File: src/rtl/seq_gen_tx_pkg.sv
// Shared constants and state encoding for the serial "101" frame transmitter
// and the detector lab that consumes its stream.
package seq_pkg;

  typedef enum logic [1:0] {
    IDLE = 2'd0,
    SYNC = 2'd1,
    DATA = 2'd2,
    GAP  = 2'd3
  } seq_state_e;

  localparam logic [2:0] SYNC_PATTERN = 3'b101;
  localparam int unsigned SYNC_LEN = 3;

  function automatic int unsigned max3(input int unsigned a, input int unsigned b,
                                       input int unsigned c);
    int unsigned m;
    m = a;
    if (b > m) m = b;
    if (c > m) m = c;
    return m;
  endfunction

  // ord counts sync bits in transmit order (0 = first); pattern is sent MSB-first
  function automatic logic sync_bit(input logic [1:0] ord);
    logic [1:0] idx;
    idx = 2'(SYNC_LEN - 1) - ord;
    return (ord < 2'(SYNC_LEN)) ? SYNC_PATTERN[idx] : 1'b0;
  endfunction

endpackage

File: src/rtl/seq_gen_tx_piso_shreg.sv
// Parallel-in serial-out shift register holding the data word of the frame
// in flight; msb is the next data bit to go on the line.
module piso_shreg #(
  parameter int DATA_W = 8
) (
  input  logic              clk,
  input  logic              rst_n,
  input  logic              load,
  input  logic              shift,
  input  logic [DATA_W-1:0] d,
  output logic              msb
);

  logic [DATA_W-1:0] shreg;

  always_ff @(posedge clk or negedge rst_n) begin
    if (!rst_n) begin
      shreg <= '0;
    end else if (load) begin
      shreg <= d;
    end else if (shift) begin
      shreg <= shreg << 1;
    end
  end

  assign msb = shreg[DATA_W-1];

endmodule

File: src/rtl/seq_gen_tx.sv
// Serial frame transmitter: sync 1-0-1, DATA_W data bits MSB-first, then
// GAP_CYCLES idle zeros, one bit per clock, word accepted over valid/ready.
module seq_gen_tx
  import seq_pkg::*;
#(
  parameter int DATA_W     = 8,
  parameter int GAP_CYCLES = 2
) (
  input  logic              clk,
  input  logic              rst_n,
  input  logic [DATA_W-1:0] in_data,
  input  logic              in_valid,
  output logic              in_ready,
  output logic              seq_out,
  output logic              busy,
  output logic              frame_done,
  output logic [1:0]        state_out
);

  localparam int CNT_W = $clog2(max3(SYNC_LEN, DATA_W, GAP_CYCLES)) + 1;
  localparam logic [CNT_W-1:0] SYNC_LAST = CNT_W'(SYNC_LEN - 1);
  localparam logic [CNT_W-1:0] DATA_LAST = CNT_W'(DATA_W - 1);
  localparam logic [CNT_W-1:0] GAP_LAST  = CNT_W'(GAP_CYCLES - 1);

  seq_state_e       state;
  logic [CNT_W-1:0] cnt;
  logic             load;
  logic             shift;
  logic             msb;

  always_comb begin
    in_ready  = (state == IDLE);
    busy      = (state != IDLE);
    state_out = state;
    load      = in_valid && (state == IDLE);
    // msb is consumed on the last sync edge and on every data edge but the last
    shift     = ((state == SYNC) && (cnt == SYNC_LAST)) ||
                ((state == DATA) && (cnt != DATA_LAST));
  end

  piso_shreg #(.DATA_W(DATA_W)) u_shreg (
    .clk   (clk),
    .rst_n (rst_n),
    .load  (load),
    .shift (shift),
    .d     (in_data),
    .msb   (msb)
  );

  // seq_out is computed for the state being entered, so the first sync bit
  // appears in the cycle right after the handshake edge.
  always_ff @(posedge clk or negedge rst_n) begin
    if (!rst_n) begin
      state      <= IDLE;
      cnt        <= '0;
      seq_out    <= 1'b0;
      frame_done <= 1'b0;
    end else begin
      frame_done <= 1'b0;
      case (state)
        IDLE: begin
          cnt     <= '0;
          seq_out <= 1'b0;
          if (in_valid) begin
            state   <= SYNC;
            seq_out <= sync_bit(2'd0);
          end
        end
        SYNC: begin
          if (cnt == SYNC_LAST) begin
            state   <= DATA;
            cnt     <= '0;
            seq_out <= msb;
          end else begin
            cnt     <= cnt + 1'b1;
            seq_out <= sync_bit(cnt[1:0] + 2'd1);
          end
        end
        DATA: begin
          if (cnt == DATA_LAST) begin
            state      <= GAP;
            cnt        <= '0;
            seq_out    <= 1'b0;
            frame_done <= 1'b1;
          end else begin
            cnt     <= cnt + 1'b1;
            seq_out <= msb;
          end
        end
        GAP: begin
          seq_out <= 1'b0;
          if (cnt == GAP_LAST) begin
            state <= IDLE;
            cnt   <= '0;
          end else begin
            cnt <= cnt + 1'b1;
          end
        end
        default: begin
          state   <= IDLE;
          cnt     <= '0;
          seq_out <= 1'b0;
        end
      endcase
    end
  end

endmodule

File: config.mk
export PLATFORM = asap7
export DESIGN_NAME = seq_gen_tx
export DESIGN_NICKNAME = d
export VERILOG_FILES = /design/src/rtl/seq_gen_tx_pkg.sv /design/src/rtl/seq_gen_tx_piso_shreg.sv /design/src/rtl/seq_gen_tx.sv
export SDC_FILE = /design/constraint.sdc
export NUM_CORES = 1
export LEC_CHECK = 0
export BUFFER_PORTS_ARGS = -buffer_cell BUFx2_ASAP7_75t_R
export CAP_MARGIN = 20
export CELL_PAD_IN_SITES_DETAIL_PLACEMENT = 0
export CELL_PAD_IN_SITES_GLOBAL_PLACEMENT = 2
export CORE_UTILIZATION = 39
export CORNER = BC
export DETAILED_ROUTE_END_ITERATION = 12
export MAX_ROUTING_LAYER = M5
export PLACE_DENSITY = 0.8
export SYNTH_ARGS = -nofsm -noshare
export SYNTH_HDL_FRONTEND = slang
export SYNTH_SLANG_ARGS = --single-unit
File: constraint.sdc
# times in ps, capacitances in fF
create_clock -name clk -period 460 [get_ports clk]
set_clock_uncertainty 5 [all_clocks]
set_input_delay 23 -clock clk [delete_from_list [all_inputs] [get_ports clk]]
set_output_delay 23 -clock clk [all_outputs]
set_load 3 [all_outputs]
==> summary.md, run 1 <==
| Metric | Value |
|---|---|
| GRT overflow | 0 |
| Die X-Extent | 7.63 um |
| Dpl hpwl | 152 um |
| Status | finished clean |
| CP max FO | 16 |
| Via/cell ratio | between 5 and 6 |
| Peak supply drop | 0.00665 V |
| Iter 0 DRT Violations | 32 |
| Pre-CTS WS | 241 ps |
| Reg clk slew, reported paths | 22 ps |
| Via count | 905 |
| Final number of max-transition violations | 0 |
| Worst setup EP type | flip-flop |
| First-pass GRT wire length | 354 um |
| Filler instances | 180 |
| Average size of a mapped cell | roughly 0.14 sq um |
| Core area | 30.0 sq um |
| Most common cell on crit path | OA211x2 |
| Relative slew slack | 81.4% |
| Drt drc | 0 |
| Yosys warning count | 1 |
| Compound-cell area share of the yosys netlist | between 15 and 20% |
| Final hold violation count | 0 |
| Reg area | 6.07 sq um |
| Post-synthesis async set-or-reset flop share | 100% |
| Unrepaired setup endpoints after global routing | false |
| Pleak | 7.31 nW |
| Clk sinks | 16 |
| Layout net count | 135 |
| Synth unique cells | 22 |
| Worst hold path class | input pin to flip-flop |
| Drt pass-1 iters | 3 |
| Req. time, crit path | approximately 480 ps |
| Area of the multi-input gates | 5.15 sq um |
| Largest family of logic cells by synthesized area | simple AND/OR/NAND/NOR gates |
| Vias in the first global route | 826 |
| Max stage delay cell, worst path | DFFASRHQNx1 |
| Synthesis-stage register bit count | 16 |
| Sequential area share after synthesis | 49.1% |
| IO buf count | 16 |
| Inserted Diodes | 0 |
| Post-route ant nets | 0 |
| WL final | approximately 210 um |
| Post-route setup slack | 237 ps |
| All-Layer GR Usage | 6.14% |
| Layout cell share with drive strength beyond 1 | between 30% and 40% |
| Max Root-Sink Buffers | 2 |
| Starting density of the core | 41.2% |
| TritonCTS clock tree | done |
| Simple-gate share of the synthesized area | 22.9% |
| Post-CTS sizing | 0 |
| Die height | 7.63 um |
| Post-layout util | 51.8% |
| PwrDens | 18,500 nW/um^2 |
| Clock root cell | BUFx2 |
| Row count | 20 |
| Worst slew pin tran | 59.4 ps |
| Routability cong. | 0.490 |
| Synthesis-to-finish area growth | 25.8% |
| Finished Layout Cells | 163 |
| Worst EP arrival | 246 ps |
| Synth Flop Type | DFFASRHQNx1 |
| Mapped Cells | about 90 |
| Num CTS Buffers | 3 |
| Max_cap viols | 0 |
| Fin crit share | 48.5% |
| Fmax | 4490 MHz |
| IO Count | 17 |
| Mapped cell area | roughly 12 sq um |
| CP Cell Sequence | OR3x2, OA211x2, AO21x2, OR3x1, OA211x2 |
| Final worst path period need | 223 ps |
| TNS Setup | 0 ps |
| Htree depth | 1 |
| Startpoint Class | flip-flop |
| WS Path Type | flip-flop to flip-flop |
| Worst path max stage delay | 64 ps |
| WL per Instance | ~1.3 um |
| Final setup fails | 0 |
| Worst skew pair latency | around 32 ps |
| Area of the die | roughly 58 sq um |
| Dpl cells | approximately 160 |
| Synthesized-area fraction occupied by adder cells | 0% |
| Largest net degree at the start of global routing | 17 |
| XOR/XNOR Fraction of Synth Area | 1.30% |
-- metrics by stage --
step                power (mW)  hold WS (ps)  area, sq um
finish                   0.288          1.59         15.6
detailed placement       0.253          25.2         14.9
global placement         0.254          23.9         14.9
global route             0.299         0.893         15.6
floorplan                0.245          1.10         13.0
CTS                      0.289         0.310         15.5
-- cells by family after synthesis --
group,Yosys count
compound gates,19
xor+xnor,1
buf+inv,19
simple gates,32
other cells,1
flops,16
-- worst max-delay path, delay by kind of cell (launching register included) --
family | cells | cell delay [ps]
simple gates | 2 | 60
flops | 1 | 64
compound gates | 3 | 88
-- cells in the mapped netlist (2+ instances only) --
| library cell | number | share of area (%) |
|---|---|---|
| AO21x1 | 2 | 1.4 |
| INVx1 | 16 | 5.7 |
| NOR2x1 | 3 | 2.1 |
| AND2x2 | 2 | 1.4 |
| AND3x1 | 5 | 3.5 |
| BUFx6f | 2 | 2.4 |
| OA211x2 | 9 | 8.5 |
| OA21x2 | 2 | 1.7 |
| NAND2x1 | 10 | 7.1 |
| OR3x1 | 9 | 6.4 |
| DFFASRHQNx1 | 16 | 49 |
| OAI21x1 | 2 | 1.9 |
-- sequential cells by signal, indices dropped and copies added, names as in the netlist --
name           cells
state_out          2
seq_out            1
u_shreg.shreg      8
frame_done         1
cnt                4
-- where the power goes --
group	internal, mW	total, mW	leakage [nW]	switching [mW]
Combinational	0.0743	0.138	5.13	0.0634
Sequential	0.0873	0.115	1.89	0.0274
Clock	0.0186	0.0355	0.283	0.0169
Total	0.180	0.288	7.31	0.108
-- path summary, 6_finish.rpt --
check,end,slack [ps],startpoint,cells past startpoint
min in group asynchronous,cnt[2]$_DFF_PN0_,11,rst_n,3
hold / removal,state_out[0]$_DFFE_PN0P_,2,in_valid,3
setup / recovery,u_shreg.shreg[3]$_DFFE_PN0P_,237,cnt[0]$_DFF_PN0_,5
max in group asynchronous,u_shreg.shreg[4]$_DFFE_PN0P_,426,rst_n,3
hold reg to reg,u_shreg.shreg[0]$_DFFE_PN0P_,44,u_shreg.shreg[0]$_DFFE_PN0P_,2
setup reg to reg,u_shreg.shreg[3]$_DFFE_PN0P_,237,cnt[0]$_DFF_PN0_,5
-- per-layer routing --
| metal | part of all wire [%] | vias to the layer above | routed length [um] | GRT usage (%) |
|---|---|---|---|---|
| M1 | - | 345 | - | - |
| M2 | 42 | 492 | 88 | 11.3 |
| M3 | 46 | 54 | 96 | 8.31 |
| M4 | 7.2 | 14 | 15 | 1.41 |
| M5 | 4.3 | 0 | 9 | 2.31 |
| M6 | 0 | 0 | 0 | - |
| M7 | 0 | - | 0 | - |
-- placed cells by master (no fill, tap or decap) --
cell type / synthesis / final
AND3x1: 5 / 5
OA211x2: 9 / 9
INVx1: 16 / 16
AO221x1: 1 / 1
AND2x2: 2 / 2
AOI21x1: 1 / 1
AO21x1: 2 / 2
OA21x2: 2 / 2
OR3x1: 9 / 9
NAND2x1: 10 / 10
NOR2x1: 3 / 3
XNOR2x2: 1 / 1
OAI21x1: 2 / 2
AO22x1: 1 / 1
OR2x2: 1 / 1
AND4x1: 1 / 1
BUFx8: 0 / 1
DFFASRHQNx1: 16 / 16
TIEHIx1: 1 / 16
BUFx2: 0 / 22
OR3x2: 1 / 1
AO21x2: 1 / 1
-- repair_timing --
item	CTS	global route
endpoints found under the hold margin	17	5
hold buffers	2	1
setup buffers	0	0
-- final cells by class --
cell class / count / area share (%)
flip-flops and latches: 16 / 39.0
multi-input cells: 52 / 33.1
repair buffers: 19 / 8.90
well taps: 40 / 7.50
inverters: 16 / 4.50
tie cells: 16 / 4.50
clock buffers: 4 / 2.53
Power figures use the tool's default switching activity.
==> run 2, diff against run 1 <==
- CORE_UTILIZATION: 39 -> 32
- PLACE_DENSITY: 0.8 -> 0.7
- clock period: 460 -> 180 ps (I/O delays scaled with it)
==> run 2 against run 1 <==
Compared with the run above: the run now ends with setup timing unresolved; worst setup slack got worse by 240 ps; global-route usage increased by 0.16 points; core utilization decreased by 4.8 points; power increased to 2.7 times the previous value; largest cell class unchanged.
==> summary.md, run 2 (synthesis results as in run 1) <==
| Metric | Value |
|---|---|
| Switching share of total power | 37.2% (-0.24 points) |
| Die X-Extent | 8.22 um (+7.7%) |
| Layout net count | 156 (+16%) |
| Htree depth | 1 (unchanged) |
| Vias in the first global route | 916 (+11%) |
| Core area | 36.6 sq um (+22%) |
| Drt drc | 0 (unchanged) |
| TritonCTS clock tree | done |
| Largest register FFs | 8 (unchanged) |
| Clk pwr share | 8.1% (-4.2 points) |
| Worst EP arrival | 205 ps (-41 ps) |
| Switching pwr | 288 uW (+170%) |
| TNS Setup | -8.46 ps (-8.46 ps) |
| Status | finished with violations |
| Largest net degree at the start of global routing | 17 (unchanged) |
| Dpl hpwl | 169 um (+11%) |
| Num CTS Buffers | 3 (unchanged) |
| Final number of max-transition violations | 0 (unchanged) |
| Failing checks | setup timing |
| Worst skew pair latency | 31 ps (about the same) |
| Post-route setup slack | -1.96 ps (-239 ps) |
| Die height | 8.22 um (+7.7%) |
| WL final | 238 um (+14%) |
| Final hold violation count | 0 (unchanged) |
| P_int | 487 uW (+170%) |
| Req. time, crit path | 203 ps (-280 ps) |
| Worst slew pin tran | 52.2 ps (-7.14 ps) |
| Fin crit share | 101% (+53 points) |
| IO buf count | 16 (unchanged) |
| Via count | 983 (+8.6%) |
| All-Layer GR Usage | 6.29% (+0.16 points) |
| Clk sinks | 16 (unchanged) |
| Logic gate share of total power | 58.2% (+10 points) |
| Max Root-Sink Buffers | 2 (unchanged) |
| Commonest non-fill, non-tap cell in the layout | BUFx2 |
| Startpoint Class | flip-flop |
| PwrDens | 45,100 nW/um^2 (+140%) |
| Final setup fails | 7 (+7) |
| Drt pass-1 iters | 2 (-1) |
| Reg clk slew, reported paths | 20 ps (-2 ps) |
| Pre-CTS WS | -11.3 ps (-253 ps) |
| Fmax | 5500 MHz (+23%) |
| Pleak | 8.40 nW (+15%) |
| Most frequent cells in the layout | BUFx2 (33), INVx1 (16), DFFASRHQNx1 (16), TIEHIx1 (16), NAND2x1 (10) |
| Row count | 22 (+10%) |
| Area of the die | 67.5 sq um (+16%) |
| Clock root cell | BUFx2 |
| Fin Hold WS | 1.73 ps (+0.142 ps) |
| GRT overflow | 0 (unchanged) |
| Dpl cells | 168 (+7.7%) |
| CP max FO | 8 (-8) |
| Final worst path period need | 182 ps (-41.0 ps) |
| Max_cap viols | 0 (unchanged) |
| Post-route ant nets | 0 (unchanged) |
| Layout cell share with drive strength beyond 1 | 42.0% (+9.4 points) |
| Starting density of the core | 33.8% (-7.4 points) |
| Via/cell ratio | 5.26 (-5.3%) |
| Finished Layout Cells | 187 (+15%) |
| Peak supply drop | 0.00750 V (+13%) |
| Worst hold path class | input pin to flip-flop |
| Routability cong. | 0.504 (+2.9%) |
| Synthesis-to-finish area growth | 39.0% |
| First-pass GRT wire length | 412 um (+16%) |
| Total power | 776 uW (+170%) |
| Inserted Diodes | 0 (unchanged) |
| IO Count | 17 (unchanged) |
| Sequential Power Share | 33.6% (-6.3 points) |
| Worst setup EP type | flip-flop |
| Unrepaired setup endpoints after global routing | true |
| Relative slew slack | 83.7% (+2.2 points) |
| Iter 0 DRT Violations | 18 (-44%) |
| WL per Instance | 1.27 um (-0.74%) |
| WS Path Type | flip-flop to flip-flop |
| Most flop-heavy register | u_shreg.shreg |
[run 2: what timing repair did]
| item | in CTS | in global routing |
|---|---|---|
| setup buffers | 1 | 0 |
| endpoints found under the setup margin | 8 | 8 |
| resized for setup | 1 | 0 |
| hold buffers | 14 | 0 |
| pin swaps | 15 | 8 |
| hold endpoints to repair | 25 | 0 |
| cloned | 1 | 0 |
[run 2: layout make-up]
type | instances | area, sq um
clock buffer | 3 | 0.219
multi-input combinational | 53 | 5.25
fill | 201 | 19.4
tie | 16 | 0.700
tap | 44 | 1.28
sequential | 16 | 6.07
timing repair buffer | 39 | 2.97
inverter | 16 | 0.700
[run 2: power groups by stage]
| stage | sequential, mW | clock, mW | combinational, mW |
|---|---|---|---|
| 2_1_floorplan | 0.272 | 0 | 0.356 |
| 3_3_place_gp | 0.265 | 0 | 0.429 |
| 3_5_place_dp | 0.266 | 0 | 0.430 |
| 4_1_cts | 0.262 | 0.0648 | 0.455 |
| 5_1_grt | 0.265 | 0.0680 | 0.476 |
| 6_report | 0.261 | 0.0629 | 0.452 |
[run 2: metrics by stage]
step | util (%) | area, sq um
floorplan | - | 13.0
global placement | 43.1 | 15.8
detailed placement | 43.1 | 15.8
CTS | 47.0 | 17.2
global route | 47.0 | 17.2
finish | 47.0 | 17.2
[run 2: worst max-delay path, cell delays in order, from the launching register on]
cell and delay [ps]:
DFFASRHQNx1 45, OR3x2 27, OA211x2 25, AO21x2 27, OR3x1 22, OA211x2 25
[run 2: path summary, 6_finish.rpt]
kind / start / end / slack (ps) / cells past startpoint
setup / recovery: cnt[0]$_DFF_PN0_ / u_shreg.shreg[3]$_DFFE_PN0P_ / -2 / 5
hold / removal: in_data[2] / u_shreg.shreg[2]$_DFFE_PN0P_ / 2 / 3
setup reg to reg: cnt[0]$_DFF_PN0_ / u_shreg.shreg[3]$_DFFE_PN0P_ / -2 / 5
hold reg to reg: u_shreg.shreg[0]$_DFFE_PN0P_ / u_shreg.shreg[0]$_DFFE_PN0P_ / 42 / 2
max in group asynchronous: rst_n / u_shreg.shreg[4]$_DFFE_PN0P_ / 148 / 4
min in group asynchronous: rst_n / cnt[0]$_DFF_PN0_ / 9 / 4
[run 2: metal layers]
layer  track usage, %  vias up  wire [um]  share of wire, %
M6                  -        0          0                 0
M4               1.72       11         22               9.2
M3               8.67       53        105                44
M7                  -        -          0                 0
M2               11.5      531        100                42
M5               1.87        0          9               3.8
M1                  -      388          -                 -
==> run 3, diff against run 2 <==
- PLACE_DENSITY: 0.7 -> 0.81
==> run 3 against run 2 <==
Compared with the run above: the flow still finishes with violations (setup timing); first-iteration DRC count rose by 17%; flip-flop and latch count did not move; non-clock buffer count rose by 6; design area grew 3.6%; worst setup slack gained 0.078 ps; register-to-register slack is essentially flat; clock power rose by 45%; fmax hardly changed; die area did not move; critical endpoint is now u_shreg.shreg[6]$_DFFE_PN0P_; largest cell class unchanged; largest power group unchanged.
==> summary.md, run 3 (synthesis results as in run 1) <==
| Metric | Value |
|---|---|
| Pleak | 8.84 nW (+5.2%) |
| Drt pass-1 iters | 2 (unchanged) |
| Commonest non-fill, non-tap cell in the layout | BUFx2 |
| TritonCTS clock tree | done |
| Die height | 8.22 um (unchanged) |
| Layout net count | 162 (+3.8%) |
| Final Cell Area | 17.8 sq um (+3.6%) |
| CP max FO | 8 (unchanged) |
| Final number of max-transition violations | 0 (unchanged) |
| GRT overflow | 0 (unchanged) |
| Most frequent cells in the layout | BUFx2 (38), INVx1 (16), DFFASRHQNx1 (16), TIEHIx1 (16) |
| Core area | 36.6 sq um (unchanged) |
| Fmax | 5500 MHz (about the same) |
| Area of the die | 67.5 sq um (unchanged) |
| Iter 0 DRT Violations | 21 (+3) |
| IO buf count | 16 (unchanged) |
| Status | finished with violations |
| Final worst path period need | 182 ps (-0.0779 ps) |
| Startpoint Class | flip-flop |
| WL per Instance | 1.19 um (-6.4%) |
| Drt drc | 0 (unchanged) |
| Final hold violation count | 0 (unchanged) |
| Post-route ant nets | 0 (unchanged) |
| Via count | 1,009 (+2.6%) |
| Dpl hpwl | 165 um (-2.4%) |
| Routability cong. | 0.484 (-3.9%) |
| Worst skew pair latency | 32 ps (about the same) |
| Synthesis-to-finish area growth | 44.1% |
| Fin crit share | 101% (about the same) |
| Inserted Diodes | 0 (unchanged) |
| Final setup fails | 7 (unchanged) |
| Worst setup EP type | flip-flop |
| IO Count | 17 (unchanged) |
| Max Root-Sink Buffers | 2 (unchanged) |
| All-Layer GR Usage | 6.21% (-0.077 points) |
| Relative slew slack | 83.7% (about the same) |
| Num CTS Buffers | 3 (unchanged) |
| Htree depth | 1 (unchanged) |
| WS Path Type | flip-flop to flip-flop |
| Clock root cell | BUFx2 |
| Layout cell share with drive strength beyond 1 | 44.7% (+2.7 points) |
| Worst EP arrival | 206 ps (about the same) |
| Total power | 815 uW (+5.1%) |
| Reg clk slew, reported paths | 22 ps (+2 ps) |
| Finished Layout Cells | 194 (+3.7%) |
| PwrDens | 45,800 nW/um^2 (+1.4%) |
| Most flop-heavy register | u_shreg.shreg |
| Via/cell ratio | 5.20 (-1.1%) |
| Dpl cells | 169 (+0.60%) |
| Max_cap viols | 0 (unchanged) |
| First-pass GRT wire length | 408 um (-0.97%) |
| Vias in the first global route | 963 (+5.1%) |
| DP Area | 15.8 sq um (+0.56%) |
| Die X-Extent | 8.22 um (unchanged) |
| Unrepaired setup endpoints after global routing | true |
| Row count | 22 (unchanged) |
| Failing checks | setup timing |
| Worst hold path class | input pin to flip-flop |
| Peak supply drop | 0.00997 V (+33%) |
| Starting density of the core | 33.8% (unchanged) |
| WL final | 231 um (-2.9%) |
| Clk sinks | 16 (unchanged) |
| Worst slew pin tran | 52.2 ps (+0.0193 ps) |
| Largest net degree at the start of global routing | 17 (unchanged) |
| Largest register FFs | 8 (unchanged) |
| Post-route setup slack | -1.88 ps (+0.0779 ps) |
| Req. time, crit path | 204 ps (about the same) |
[run 3: cell types whose count changed in the layout (fill, tap and decap cells not counted), sizes merged]
cell and change:
BUF +7
[run 3: timing repair]
action                     CTS  global route
pin swaps                   13             4
hold endpoints to repair    25             5
setup buffers                1             0
setup endpoints to repair    8             8
resized for setup            1             0
hold buffers                14             5
cloned                       1             0
[run 3: worst max-delay path, stage by stage, from the launching register on]
cell	delay (ps)
DFFASRHQNx1	45
OR3x2	26
OA211x2	26
AO21x2	28
OR3x1	23
OA211x2	25
[run 3: area by class of cell]
class | instances | area [sq um]
clock buffer | 4 | 0.394
fill | 205 | 18.7
inverter | 16 | 0.700
multi-input combinational | 53 | 5.25
sequential | 16 | 6.07
tap | 44 | 1.28
tie | 16 | 0.700
timing repair buffer | 45 | 3.43
[run 3: stage by stage]
stage | hold slack [ps] | worst slack (ps) | utilization [%] | setup TNS, ps
6_report | 0.996 | -1.88 | 48.7 | -9.90
5_1_grt | 0.0721 | -4.67 | 48.7 | -31.0
4_1_cts | 0.0215 | -1.35 | 47.7 | -6.30
3_5_place_dp | 10.8 | -11.7 | 43.3 | -79.4
3_3_place_gp | 10.2 | -9.71 | 43.3 | -65.2
2_1_floorplan | -12.9 | -26.7 | - | -176
[run 3: power by group]
group	internal [mW]	total [mW]	switching [mW]	leakage [nW]
registers	0.223	0.262	0.0394	1.89
logic	0.250	0.462	0.212	6.67
clock network	0.0475	0.0914	0.0439	0.283
total	0.520	0.815	0.296	8.84
[run 3: path summary, 6_finish.rpt]
kind	start	depth (start not counted)	end	slack [ps]
max	cnt[0]$_DFF_PN0_	5	u_shreg.shreg[6]$_DFFE_PN0P_	-2
min	in_data[3]	3	u_shreg.shreg[3]$_DFFE_PN0P_	1
max reg2reg	cnt[0]$_DFF_PN0_	5	u_shreg.shreg[6]$_DFFE_PN0P_	-2
min reg2reg	u_shreg.shreg[0]$_DFFE_PN0P_	2	u_shreg.shreg[0]$_DFFE_PN0P_	42
max in group asynchronous	rst_n	4	frame_done$_DFF_PN0_	148
min in group asynchronous	rst_n	4	u_shreg.shreg[3]$_DFFE_PN0P_	8
[run 3: per-layer routing]
layer | vias to the layer above | global-route usage [%] | wire length [um] | share of wire (%)
M1 | 401 | - | - | -
M2 | 545 | 10.9 | 93 | 40
M3 | 52 | 9.25 | 110 | 48
M4 | 11 | 1.60 | 21 | 9.1
M5 | 0 | 1.61 | 6 | 2.6
M6 | 0 | - | 0 | 0
M7 | - | - | 0 | 0
